File: src/rtl/prio_rr_encoder.sv
// prio_rr_encoder: registered N-way priority encoder / arbiter with a held grant.
// Fixed-priority (highest index wins) or round-robin selection, chosen per grant.
// A grant is held until it is acknowledged or its request is withdrawn.
// Each grant is followed by at least one idle cycle.
// Optional grant timeout: define PRIO_RR_ENC_TIMEOUT_EN to enable it.
// Without that macro, timeout is tied low and a grant can be held indefinitely.
module prio_rr_encoder #(
  parameter int N       = 8,
  parameter int W       = $clog2(N),
  parameter int TIMEOUT = 16
) (
  input  logic         clk,
  input  logic         rst,
  input  logic         en,
  input  logic         rr_mode,
  input  logic [N-1:0] req,
  input  logic         ack,
  output logic         gnt_valid,
  output logic [W-1:0] gnt_idx,
  output logic [N-1:0] gnt_onehot,
  output logic         timeout
);

  typedef enum logic {
    IDLE  = 1'b0,
    GRANT = 1'b1
  } state_t;

  localparam logic [W-1:0] PTR_INIT     = W'(N - 1);
  localparam logic [N-1:0] ONE_HOT_BASE = N'(1);

  // Reject parameter sets outside the supported range, including an overridden W.
  if (N < 2 || N > 64 || W != $clog2(N) || TIMEOUT < 2 || TIMEOUT > 255) begin : g_param_check
    $error("prio_rr_encoder: illegal parameter set");
  end

  state_t         state, state_n;
  logic [W-1:0]   ptr, ptr_n;
  logic           mode_q, mode_n;
  logic           valid_n;
  logic [W-1:0]   idx_n;
  logic [N-1:0]   onehot_n;
  logic [W-1:0]   win;
  logic [W-1:0]   cand;
  logic [W-1:0]   ptr_dec;

`ifdef PRIO_RR_ENC_TIMEOUT_EN
  localparam logic [7:0] CNT_LAST = 8'(TIMEOUT - 1);
  logic [7:0] cnt, cnt_n;
  logic       timeout_n;
`endif

  // Pick the winner: highest set index in fixed mode; in round-robin mode the first set bit
  // at or below ptr, wrapping to N-1. The round-robin loop runs from the farthest candidate
  // to the nearest, so the last assignment (the nearest one) wins.
  always_comb begin
    win  = '0;
    cand = '0;
    if (rr_mode) begin
      for (int k = N - 1; k >= 0; k--) begin
        cand = W'((int'(ptr) + N - k) % N);
        if (req[cand]) win = cand;
      end
    end else begin
      for (int i = 0; i < N; i++) begin
        if (req[i]) win = W'(i);
      end
    end
  end

  // Pointer value after a completed grant: one below the granted index, wrapping from 0 to N-1.
  always_comb begin
    ptr_dec = (gnt_idx == '0) ? PTR_INIT : gnt_idx - W'(1);
  end

  // Next state, pointer and registered-output values for the IDLE/GRANT machine.
  always_comb begin
    state_n  = state;
    ptr_n    = ptr;
    mode_n   = mode_q;
    valid_n  = gnt_valid;
    idx_n    = gnt_idx;
    onehot_n = gnt_onehot;
`ifdef PRIO_RR_ENC_TIMEOUT_EN
    cnt_n     = cnt;
    timeout_n = 1'b0;
`endif
    case (state)
      IDLE: begin
        valid_n  = 1'b0;
        idx_n    = '0;
        onehot_n = '0;
        if (en && (|req)) begin
          state_n  = GRANT;
          mode_n   = rr_mode;
          valid_n  = 1'b1;
          idx_n    = win;
          onehot_n = ONE_HOT_BASE << win;
`ifdef PRIO_RR_ENC_TIMEOUT_EN
          cnt_n    = '0;
`endif
        end
      end
      GRANT: begin
        if (ack) begin
          state_n  = IDLE;
          valid_n  = 1'b0;
          idx_n    = '0;
          onehot_n = '0;
          if (mode_q) ptr_n = ptr_dec;
        end else if (!req[gnt_idx]) begin
          state_n  = IDLE;
          valid_n  = 1'b0;
          idx_n    = '0;
          onehot_n = '0;
`ifdef PRIO_RR_ENC_TIMEOUT_EN
        end else if (cnt == CNT_LAST) begin
          state_n   = IDLE;
          valid_n   = 1'b0;
          idx_n     = '0;
          onehot_n  = '0;
          timeout_n = 1'b1;
          if (mode_q) ptr_n = ptr_dec;
        end else begin
          cnt_n = cnt + 8'd1;
`endif
        end
      end
      default: begin
        state_n = IDLE;
      end
    endcase
  end

  // State, pointer, latched mode and registered outputs; reset clears everything at once.
  always_ff @(posedge clk or posedge rst) begin
    if (rst) begin
      state      <= IDLE;
      ptr        <= PTR_INIT;
      mode_q     <= 1'b0;
      gnt_valid  <= 1'b0;
      gnt_idx    <= '0;
      gnt_onehot <= '0;
`ifdef PRIO_RR_ENC_TIMEOUT_EN
      cnt        <= '0;
      timeout    <= 1'b0;
`endif
    end else begin
      state      <= state_n;
      ptr        <= ptr_n;
      mode_q     <= mode_n;
      gnt_valid  <= valid_n;
      gnt_idx    <= idx_n;
      gnt_onehot <= onehot_n;
`ifdef PRIO_RR_ENC_TIMEOUT_EN
      cnt        <= cnt_n;
      timeout    <= timeout_n;
`endif
    end
  end

`ifndef PRIO_RR_ENC_TIMEOUT_EN
  assign timeout = 1'b0;
`endif

endmodule
File: config.mk
export PLATFORM = asap7
export DESIGN_NAME = prio_rr_encoder
export DESIGN_NICKNAME = d
export VERILOG_FILES = /design/src/rtl/prio_rr_encoder.sv
export SDC_FILE = /design/constraint.sdc
export NUM_CORES = 1
export LEC_CHECK = 0
export ABC_CLOCK_PERIOD_IN_PS = 440
export BUFFER_PORTS_ARGS = -buffer_cell BUFx3_ASAP7_75t_R
export CORE_MARGIN = 1.5
export CORE_UTILIZATION = 59
export CORNER = TC
export DETAILED_ROUTE_END_ITERATION = 7
export PLACE_DENSITY = 0.87
export SLEW_MARGIN = 0
export SYNTH_ARGS = -nofsm -noshare
export SYNTH_HDL_FRONTEND = slang
export SYNTH_SLANG_ARGS = --single-unit
File: constraint.sdc
# times in ps, capacitances in fF
create_clock -name clk -period 440 [get_ports clk]
set_clock_uncertainty 20 [all_clocks]
set_input_delay 0 -clock clk [delete_from_list [all_inputs] [get_ports clk]]
set_output_delay 0 -clock clk [all_outputs]
set_load 0.5 [all_outputs]
==> run metrics, run 1 <==
Iteration-0 DRC Markers=72; # rows=25; Die Y=9.87 um; WP data arrival=446 ps; Syn. warnings=1; Core ar.=46.3 um2; post-synthesis xor/xnor area fraction=5.75%; main combinational cell family by area after synthesis=compound AO/OA/AOI/OAI gates; pin count of the biggest net entering global routing=33; Post-Layout Inst Area=32.8 um2; fmax=2350 MHz; type of origin of the critical path=flop; VDD IR max=4150 uV; Max Root-Sink Buffers=2; GRT Overall Usage=7.55%; final wirelength=605 um; critical path data required time=461 ps; remaining design rule violation count=0; Non-Filler Instances=320; IO buf count=24; post-place setup slack=26.1 ps; worst path cell trace=BUFx6f > AND2x4 > XNOR2x2 > OR3x1 > OA211x2 > AO221x1 > OR4x1 > AO32x1 > AO32x1; FF/Latch Area=6.44 um2; Syn Area/Cell=0.126 um2; max incr delay on CP=64 ps; Synth Flop Type=DFFASRHQNx1; kind of critical path=reg -> reg; clock latency on the worst-skew pair=45 ps; Compound-Gate Fraction of Synth Area=33.3%; Slew HR=64.3%; Initial Utilization=60.2%; status=finished clean; DP Area=31.6 um2; TritonCTS clock tree=built; post-synth top area cell=DFFASRHQNx1; vias=2297; vias per cell=7.18; Final Cycle Share=96.7%; Distinct cells, synth=41; Clk Tree Root Cell=BUFx2; RSZ-0062 raised after global routing=false; CP Capture Type=flop; Placed Cells=305; Yosys top cell area share=23.1%; CP bufs+invs=1; slew of the pin with the lowest slew margin=114 ps; Filler cells=232; M4 WL=74 um; adder-cell share of the synthesized area=0%; first-pass GRT wire length=982 um; ys async rst share=100%; gpl congestion=0.537; CTS sink count=17; simple-gate area share of the yosys netlist=29.0%; Tmin final=426 ps; Num CTS Buffers=3; WL/cell=1.89 um; share of cells above drive strength 1=38.9%; die area=97.5 um2; DRT Pass-1 Iters=4; Pins Over Slew Limit=0; # IOs=26; Cell Pwr Density=19100 nW/um2; clk slew on worst S/H paths=30 ps; Crit path max-delay family=compound AO/OA/AOI/OAI gates; GR Overflow Total=0; Critical Path Most Common Cell=AO32x1; Synth Instances=222; DRT antenna net count=0; Multi-input gate area=19.0 um2; Max Cap Viol=0; routed length on M2=206 um; Area Growth Syn to Fin=17.8%; Post-CTS Setup Inserts=0; dpl hpwl=461 um; HP Class=in -> reg; Area contributors post-synth=DFFASRHQNx1, OA211x2, NAND2x1; number of antenna diodes=0; slowest CP cell=DFFASRHQNx1; maximum level of the CTS H-tree=1; vias in the first global route=2110; fin nets=284; # setup viols final=0; CP max FO=32; register area share after synthesis=23.1%; Horiz. Die Dim=9.87 um; Cell Area, Synth=27.9 um2; Final TNS setup=0 ps; setup slack after layout=14.5 ps; LEAKAGE=22.7 nW; Yosys reg bits=17; M3 wire len=311 um; Final Hold Fails=0
layer usage:
layer | global-route usage (%) | share of wire, %
M7 | 0 | 0
M6 | 0 | 0
M5 | 0.936 | 2.1
M4 | 1.93 | 12
M3 | 16.5 | 51
M2 | 16.8 | 34
path summary, 6_finish.rpt:
check                      cells past startpoint                 startpoint                         to  slack, ps
setup / recovery                               9         ptr[1]$_DFFE_PP1P_  gnt_onehot[3]$_DFFE_PP0P_         14
hold / removal                                 5                         en         mode_q$_DFFE_PP0P_          3
setup reg to reg                               9         ptr[1]$_DFFE_PP1P_  gnt_onehot[3]$_DFFE_PP0P_         14
hold reg to reg                                2  gnt_onehot[0]$_DFFE_PP0P_  gnt_onehot[0]$_DFFE_PP0P_         47
max in group asynchronous                      7                        rst  gnt_onehot[3]$_DFFE_PP0P_        319
min in group asynchronous                      6                        rst            state$_DFF_PP0_          6
cell usage in the layout, fill, tap and decap left out, drive strengths merged, types with 3 or more instances in the layout:
master / instances
BUF: 45
NAND3: 5
AO211: 5
AND3: 6
OA21: 4
INV: 27
AO32: 10
AND2: 11
OR4: 4
AOI21: 3
TIEHI: 17
XNOR2: 7
OR2: 4
AO21: 15
AOI211: 4
AO221: 4
NAND2: 19
NOR2: 7
OR3: 16
XOR2: 3
DFFASRHQN: 17
OA211: 18
NOR3: 6
per-stage QoR:
stage	util [%]	power (mW)	hold slack, ps
floorplan	-	0.531	-5.16
global placement	68.3	0.585	16.5
detailed placement	68.3	0.590	17.8
CTS	71.0	0.623	2.16
global route	71.0	0.651	2.84
finish	71.0	0.626	2.96
flip-flops by register name, indices dropped and copies added, names as in the netlist:
| register | cells |
|---|---|
| gnt_onehot | 8 |
| ptr | 3 |
| gnt_valid | 1 |
| state | 1 |
| gnt_idx | 3 |
| mode_q | 1 |
Yosys cell counts (5+ instances only):
cell type and n:
AND2x2 10, AND3x1 6, AO211x2 5, AO21x1 15, AO32x1 10, BUFx2 7, DFFASRHQNx1 17, INVx1 25
NAND2x1 19, NAND3x1 5, NOR2x1 7, NOR3x1 6, OA211x2 18, OR3x1 15, XNOR2x2 7
tightest hold or removal path, cell delays in order:
cell and delay [ps]:
BUFx2 14, BUFx3 16, NAND3x1 13, OA21x2 26
BUFx2 17
where the power goes:
group	total, mW	switching, mW	internal [mW]
Clock	0.0313	0.0148	0.0165
Sequential	0.0795	0.0178	0.0617
Combinational	0.515	0.263	0.252
Total	0.626	0.296	0.330
cell families (layout without fill, tap and decap cells):
| logic type | after synthesis | after routing |
|---|---|---|
| AOI/OAI and AO/OA | 72 | 72 |
| xor gates and xnor gates | 10 | 10 |
| buffers and inverters | 40 | 72 |
| DFF | 17 | 17 |
| other | 2 | 18 |
| and+or+nand+nor | 81 | 81 |
layout make-up:
cell class,instances,share of cell area (%)
clock buffers,4,1.29
inverters,27,3.73
multi-input cells,163,57.7
flip-flops and latches,17,19.6
well taps,50,4.44
tie cells,18,2.40
repair buffers,41,10.8
repair_timing:
action,CTS,global route
endpoints found under the hold margin,32,0
endpoints found under the setup margin,0,0
hold buffers,11,0
gates resized for setup,0,0
Power figures use the tool's default switching activity.
==> run 2, diff against run 1 <==
--- a/config.mk
+++ b/config.mk
@@ -8,10 +8,10 @@
 export ABC_CLOCK_PERIOD_IN_PS = 440
 export BUFFER_PORTS_ARGS = -buffer_cell BUFx3_ASAP7_75t_R
 export CORE_MARGIN = 1.5
-export CORE_UTILIZATION = 59
+export CORE_UTILIZATION = 40
 export CORNER = TC
 export DETAILED_ROUTE_END_ITERATION = 7
-export PLACE_DENSITY = 0.87
+export PLACE_DENSITY = 0.65
 export SLEW_MARGIN = 0
 export SYNTH_ARGS = -nofsm -noshare
 export SYNTH_HDL_FRONTEND = slang
==> run metrics, run 2 (synthesized netlist as in run 1, its figures left out) <==
vias per cell=6.98 (was 7.18); remaining design rule violation count=0 (unchanged); Initial Utilization=41.4% (was 60.2%); final wirelength=606 um (was 605 um); largest registers=gnt_onehot: 8 flops, gnt_idx: 3 flops, ptr: 3 flops (unchanged); leading cell type in the layout, fill and taps excluded=BUFx3 (unchanged); type of origin of the critical path=flop (unchanged); switch share=47.3% (was 47.2%); WP data arrival=450 ps (was 446 ps); Final TNS setup=0 ps (unchanged); logic gate share of total power=82.3% (about the same); Num CTS Buffers=3 (unchanged); Clk Tree Root Cell=BUFx2 (unchanged); Biggest register=gnt_onehot (unchanged); worst path cell trace=BUFx6f > AND2x4 > XNOR2x2 > OR3x1 > OA211x2 > AO221x1 > OR4x1 > AO32x1 > AO32x1 (unchanged); failing checks=hold timing; LEAKAGE=22.5 nW (was 22.7 nW); Filler cells=368 (was 232); Area Growth Syn to Fin=18.4% (was 17.8%); Crit path max-delay family=compound AO/OA/AOI/OAI gates (unchanged); GR Overflow Total=0 (unchanged); Core ar.=67.4 um2 (was 46.3 um2); Final Hold Fails=1 (was 0); CP bufs+invs=1 (unchanged); VDD IR max=3320 uV (was 4150 uV); Max Root-Sink Buffers=2 (unchanged); RSZ-0062 raised after global routing=false (unchanged); Iteration-0 DRC Markers=58 (was 72); Slew HR=49.3% (was 64.3%); TritonCTS clock tree=built (unchanged); Critical Path Most Common Cell=AO32x1 (unchanged); # setup viols final=0 (unchanged); CP Capture Type=flop (unchanged); critical path data required time=462 ps (was 461 ps); Placed Cells=315 (was 305); Tmin final=428 ps (was 426 ps); status=finished, violations left (was finished clean); max reg flops=8 (unchanged); cts hold-fix bufs=9 (was 11); CP max FO=32 (unchanged); pin count of the biggest net entering global routing=33 (unchanged); share of cells above drive strength 1=38.4% (was 38.9%); fin nets=282 (was 284); DRT antenna net count=0 (unchanged); Non-Filler Instances=328 (was 320); worst hold slack=-0.169 ps (was 2.96 ps); most frequent cells in the layout=BUFx3, INVx1, NAND2x1 (unchanged); Switch Pwr=0.296 mW (about the same); Die Y=11.3 um (was 9.87 um); Post-CTS Setup Inserts=0 (unchanged); Cell Pwr Density=19000 nW/um2 (was 19100 nW/um2); number of antenna diodes=0 (unchanged); fmax=2340 MHz (was 2350 MHz); Final Cycle Share=97.2% (was 96.7%); DRT Pass-1 Iters=4 (unchanged); post-cts resize count=0 (unchanged); Max Cap Viol=0 (unchanged); CTS sink count=17 (unchanged); clock latency on the worst-skew pair=46 ps (was 45 ps); Internal Power=0.330 mW (about the same); # rows=30 (was 25); GRT Overall Usage=5.74% (was 7.55%); dpl hpwl=485 um (was 461 um); Pins Over Slew Limit=0 (unchanged); IO buf count=24 (unchanged); clock share of power=5.1% (was 5.0%); clk slew on worst S/H paths=31 ps (was 30 ps); WL/cell=1.85 um (was 1.89 um); HP Class=in -> async (was in -> reg); Horiz. Die Dim=11.3 um (was 9.87 um); vias=2290 (was 2297); maximum level of the CTS H-tree=1 (unchanged); die area=129 um2 (was 97.5 um2); slowest CP cell=DFFASRHQNx1 (unchanged); gpl congestion=0.562 (was 0.537); R2R cell count=9 (unchanged); max incr delay on CP=63 ps (was 64 ps); vias in the first global route=2017 (was 2110); first-pass GRT wire length=942 um (was 982 um); slew of the pin with the lowest slew margin=162 ps (was 114 ps); r2r startpoint=ptr[1]$_DFFE_PP1P_ (unchanged); # IOs=26 (unchanged); R2R Setup Slk=12 ps (was 14 ps); kind of critical path=reg -> reg (unchanged); RR Endpoint=gnt_onehot[3]$_DFFE_PP0P_ (unchanged); Seq pwr share=12.6% (was 12.7%)
==> run 2: changes by cell type in the layout (fill, tap and decap cells not counted) <==
cell   delta
BUFx2     -2
==> run 2: cell type report <==
cell class              count  area, um2  share of cell area (%)
inverters                  27       1.22                    3.71
well taps                  60       1.75                    5.30
multi-input cells         163       19.0                    57.5
flip-flops and latches     17       6.44                    19.5
clock buffers               4      0.423                    1.28
repair buffers             39       3.40                    10.3
tie cells                  18      0.787                    2.39
==> run 2: stage by stage <==
stage	hold slack, ps	utilization [%]	instance area, um2	worst slack (ps)	power [mW]
finish	-0.169	49.0	33.0	12.2	0.626
global route	1.14	49.0	33.0	4.37	0.651
CTS	0.435	49.0	33.0	18.4	0.627
detailed placement	17.5	47.4	31.9	23.3	0.593
global placement	17.7	47.4	31.9	27.3	0.591
floorplan	-5.16	-	28.6	41.4	0.531
==> run 2: metal layers <==
metal | track usage, % | vias to the layer above | routed length (um)
M1 | - | 887 | -
M2 | 13.2 | 1287 | 247
M3 | 11.8 | 100 | 300
M4 | 1.56 | 16 | 43
M5 | 1.09 | 0 | 14
M6 | 0 | 0 | 0
M7 | 0 | - | 0
==> run 2: power by group through the flow <==
stage | Clock, mW | Combinational (mW) | Sequential (mW)
5_1_grt | 0.0338 | 0.537 | 0.0802
6_report | 0.0318 | 0.516 | 0.0789
4_1_cts | 0.0322 | 0.516 | 0.0789
3_3_place_gp | 0 | 0.511 | 0.0803
3_5_place_dp | 0 | 0.512 | 0.0802
2_1_floorplan | 0 | 0.457 | 0.0734
==> run 2: worst max path at each step <==
| stage | start | to | slack [ps] | depth (start not counted) |
|---|---|---|---|---|
| 6_report | ptr[1]$_DFFE_PP1P_ | gnt_onehot[3]$_DFFE_PP0P_ | 12 | 9 |
| 2_1_floorplan | ptr[1]$_DFFE_PP1P_ | gnt_onehot[2]$_DFFE_PP0P_ | 41 | 8 |
| 3_5_place_dp | ptr[1]$_DFFE_PP1P_ | gnt_onehot[3]$_DFFE_PP0P_ | 23 | 9 |
| 5_1_grt | ptr[1]$_DFFE_PP1P_ | gnt_onehot[3]$_DFFE_PP0P_ | 4 | 9 |
| 4_1_cts | ptr[1]$_DFFE_PP1P_ | gnt_onehot[3]$_DFFE_PP0P_ | 18 | 9 |
| 3_3_place_gp | ptr[1]$_DFFE_PP1P_ | gnt_onehot[3]$_DFFE_PP0P_ | 27 | 9 |
==> run 2: worst min-delay path: cells and delay by family <==
family   cells  cell delay (ps)
buf+inv      4              110
==> run 3, diff against run 2 <==
==> constraint.sdc (replaced) <==
# times in ps, capacitances in fF
create_clock -name clk -period 440 [get_ports clk]
set_clock_uncertainty 20 [all_clocks]
set_input_delay 132 -clock clk [delete_from_list [all_inputs] [get_ports clk]]
set_output_delay 132 -clock clk [all_outputs]
set_load 0.5 [all_outputs]
==> run metrics, run 3 (synthesized netlist as in run 1, its figures left out) <==
LEAKAGE=23.7 nW (was 22.5 nW); Clk Tree Root Cell=BUFx2 (unchanged); remaining design rule violation count=0 (unchanged); number of antenna diodes=0 (unchanged); maximum level of the CTS H-tree=1 (unchanged); Max Root-Sink Buffers=2 (unchanged); first-pass GRT wire length=963 um (was 942 um); Die Y=11.3 um (unchanged); WP data arrival=445 ps (was 450 ps); cts hold-fix bufs=0 (was 9); critical path data required time=463 ps (was 462 ps); final wirelength=617 um (was 606 um); Final Hold Fails=0 (was 1); Slew HR=51.6% (was 49.3%); CTS sink count=17 (unchanged); type of origin of the critical path=flop (unchanged); # rows=30 (unchanged); Area Growth Syn to Fin=20.8% (was 18.4%); fmax=2370 MHz (was 2340 MHz); TritonCTS clock tree=built (unchanged); fin nets=287 (was 282); CP max FO=24 (was 32); largest registers=gnt_onehot: 8 flops, gnt_idx: 3 flops, ptr: 3 flops (unchanged); pin count of the biggest net entering global routing=25 (was 33); Pins Over Slew Limit=0 (unchanged); Non-Filler Instances=333 (was 328); status=finished clean (was finished, violations left); # setup viols final=0 (unchanged); post-place setup slack=-8.19 ps (was 23.3 ps); RSZ-0062 raised after global routing=false (unchanged); clk slew on worst S/H paths=33 ps (was 31 ps); Post-Layout Inst Area=33.7 um2 (was 33.0 um2); IO buf count=24 (unchanged); Num CTS Buffers=3 (unchanged); die area=129 um2 (unchanged); DP Area=33.3 um2 (was 31.9 um2); vias=2272 (was 2290); max reg flops=8 (unchanged); worst hold slack=47.1 ps (was -0.169 ps); DRT Pass-1 Iters=3 (was 4); Core ar.=67.4 um2 (unchanged); # IOs=26 (unchanged); post-cts resize count=0 (unchanged); Post-CTS Setup Inserts=0 (unchanged); HP Class=reg -> reg (was in -> async); GR Overflow Total=0 (unchanged); dpl hpwl=508 um (was 485 um); leading cell type in the layout, fill and taps excluded=BUFx3 (unchanged); GRT Overall Usage=5.80% (was 5.74%); Initial Utilization=41.4% (unchanged); PnR Total Power=0.647 mW (was 0.626 mW); WL/cell=1.85 um (about the same); Iteration-0 DRC Markers=66 (was 58); vias per cell=6.82 (was 6.98); Final TNS setup=0 ps (unchanged); clock latency on the worst-skew pair=46 ps (about the same); setup slack after layout=17.4 ps (was 12.2 ps); Core Util, Final=50.0% (was 49.0%); vias in the first global route=2100 (was 2017); gpl congestion=0.537 (was 0.562); CP Capture Type=flop (unchanged); Biggest register=gnt_onehot (unchanged); Placed Cells=329 (was 315); Cell Pwr Density=19200 nW/um2 (was 19000 nW/um2); Final Cycle Share=96.0% (was 97.2%); VDD IR max=3560 uV (was 3320 uV); Horiz. Die Dim=11.3 um (unchanged); slew of the pin with the lowest slew margin=155 ps (was 162 ps); most frequent cells in the layout=BUFx3, INVx1, NAND2x1, OA211x2 (was BUFx3, INVx1, NAND2x1); DRT antenna net count=0 (unchanged); kind of critical path=reg -> reg (unchanged); Tmin final=423 ps (was 428 ps); Max Cap Viol=0 (unchanged); share of cells above drive strength 1=39.9% (was 38.4%)
-- run 3: layer usage --
layer / wire (um) / track usage [%]
M2: 249 / 13.3
M3: 307 / 12.3
M4: 48 / 1.53
M5: 11 / 0.693
M6: 0 / 0
M7: 0 / 0
-- run 3: path summary, 6_finish.rpt --
kind                                           start                        end  slack, ps  cells after the start
max                               ptr[1]$_DFFE_PP1P_  gnt_onehot[7]$_DFFE_PP0P_         17                     10
min                        gnt_onehot[5]$_DFFE_PP0P_  gnt_onehot[5]$_DFFE_PP0P_         47                      2
max reg2reg                       ptr[1]$_DFFE_PP1P_  gnt_onehot[7]$_DFFE_PP0P_         17                     10
min reg2reg                gnt_onehot[5]$_DFFE_PP0P_  gnt_onehot[5]$_DFFE_PP0P_         47                      2
max in group asynchronous                        rst         ptr[2]$_DFFE_PP1P_        235                      2
min in group asynchronous                        rst     gnt_idx[0]$_DFFE_PP0P_         96                      2
-- run 3: area by class of cell --
class | instances | area [um2]
flip-flops and latches | 17 | 6.44
well taps | 60 | 1.75
fillers | 371 | 33.7
clock buffers | 4 | 0.423
tie cells | 18 | 0.787
multi-input cells | 163 | 19.0
inverters | 27 | 1.22
repair buffers | 44 | 4.02
-- run 3: power breakdown --
part           total [mW]  switching [mW]  internal [mW]
Combinational       0.535           0.268          0.267
Clock              0.0319          0.0154         0.0165
Sequential         0.0803          0.0187         0.0617
-- run 3: critical path, cell delays in order (launching register included) --
cell         delay [ps]
DFFASRHQNx1          71
BUFx6f               34
INVx2                28
AOI211x1             36
OR3x1                40
BUFx3                22
AND4x1               21
AO22x1               27
OR4x1                38
AO32x1               42
AO32x1               33
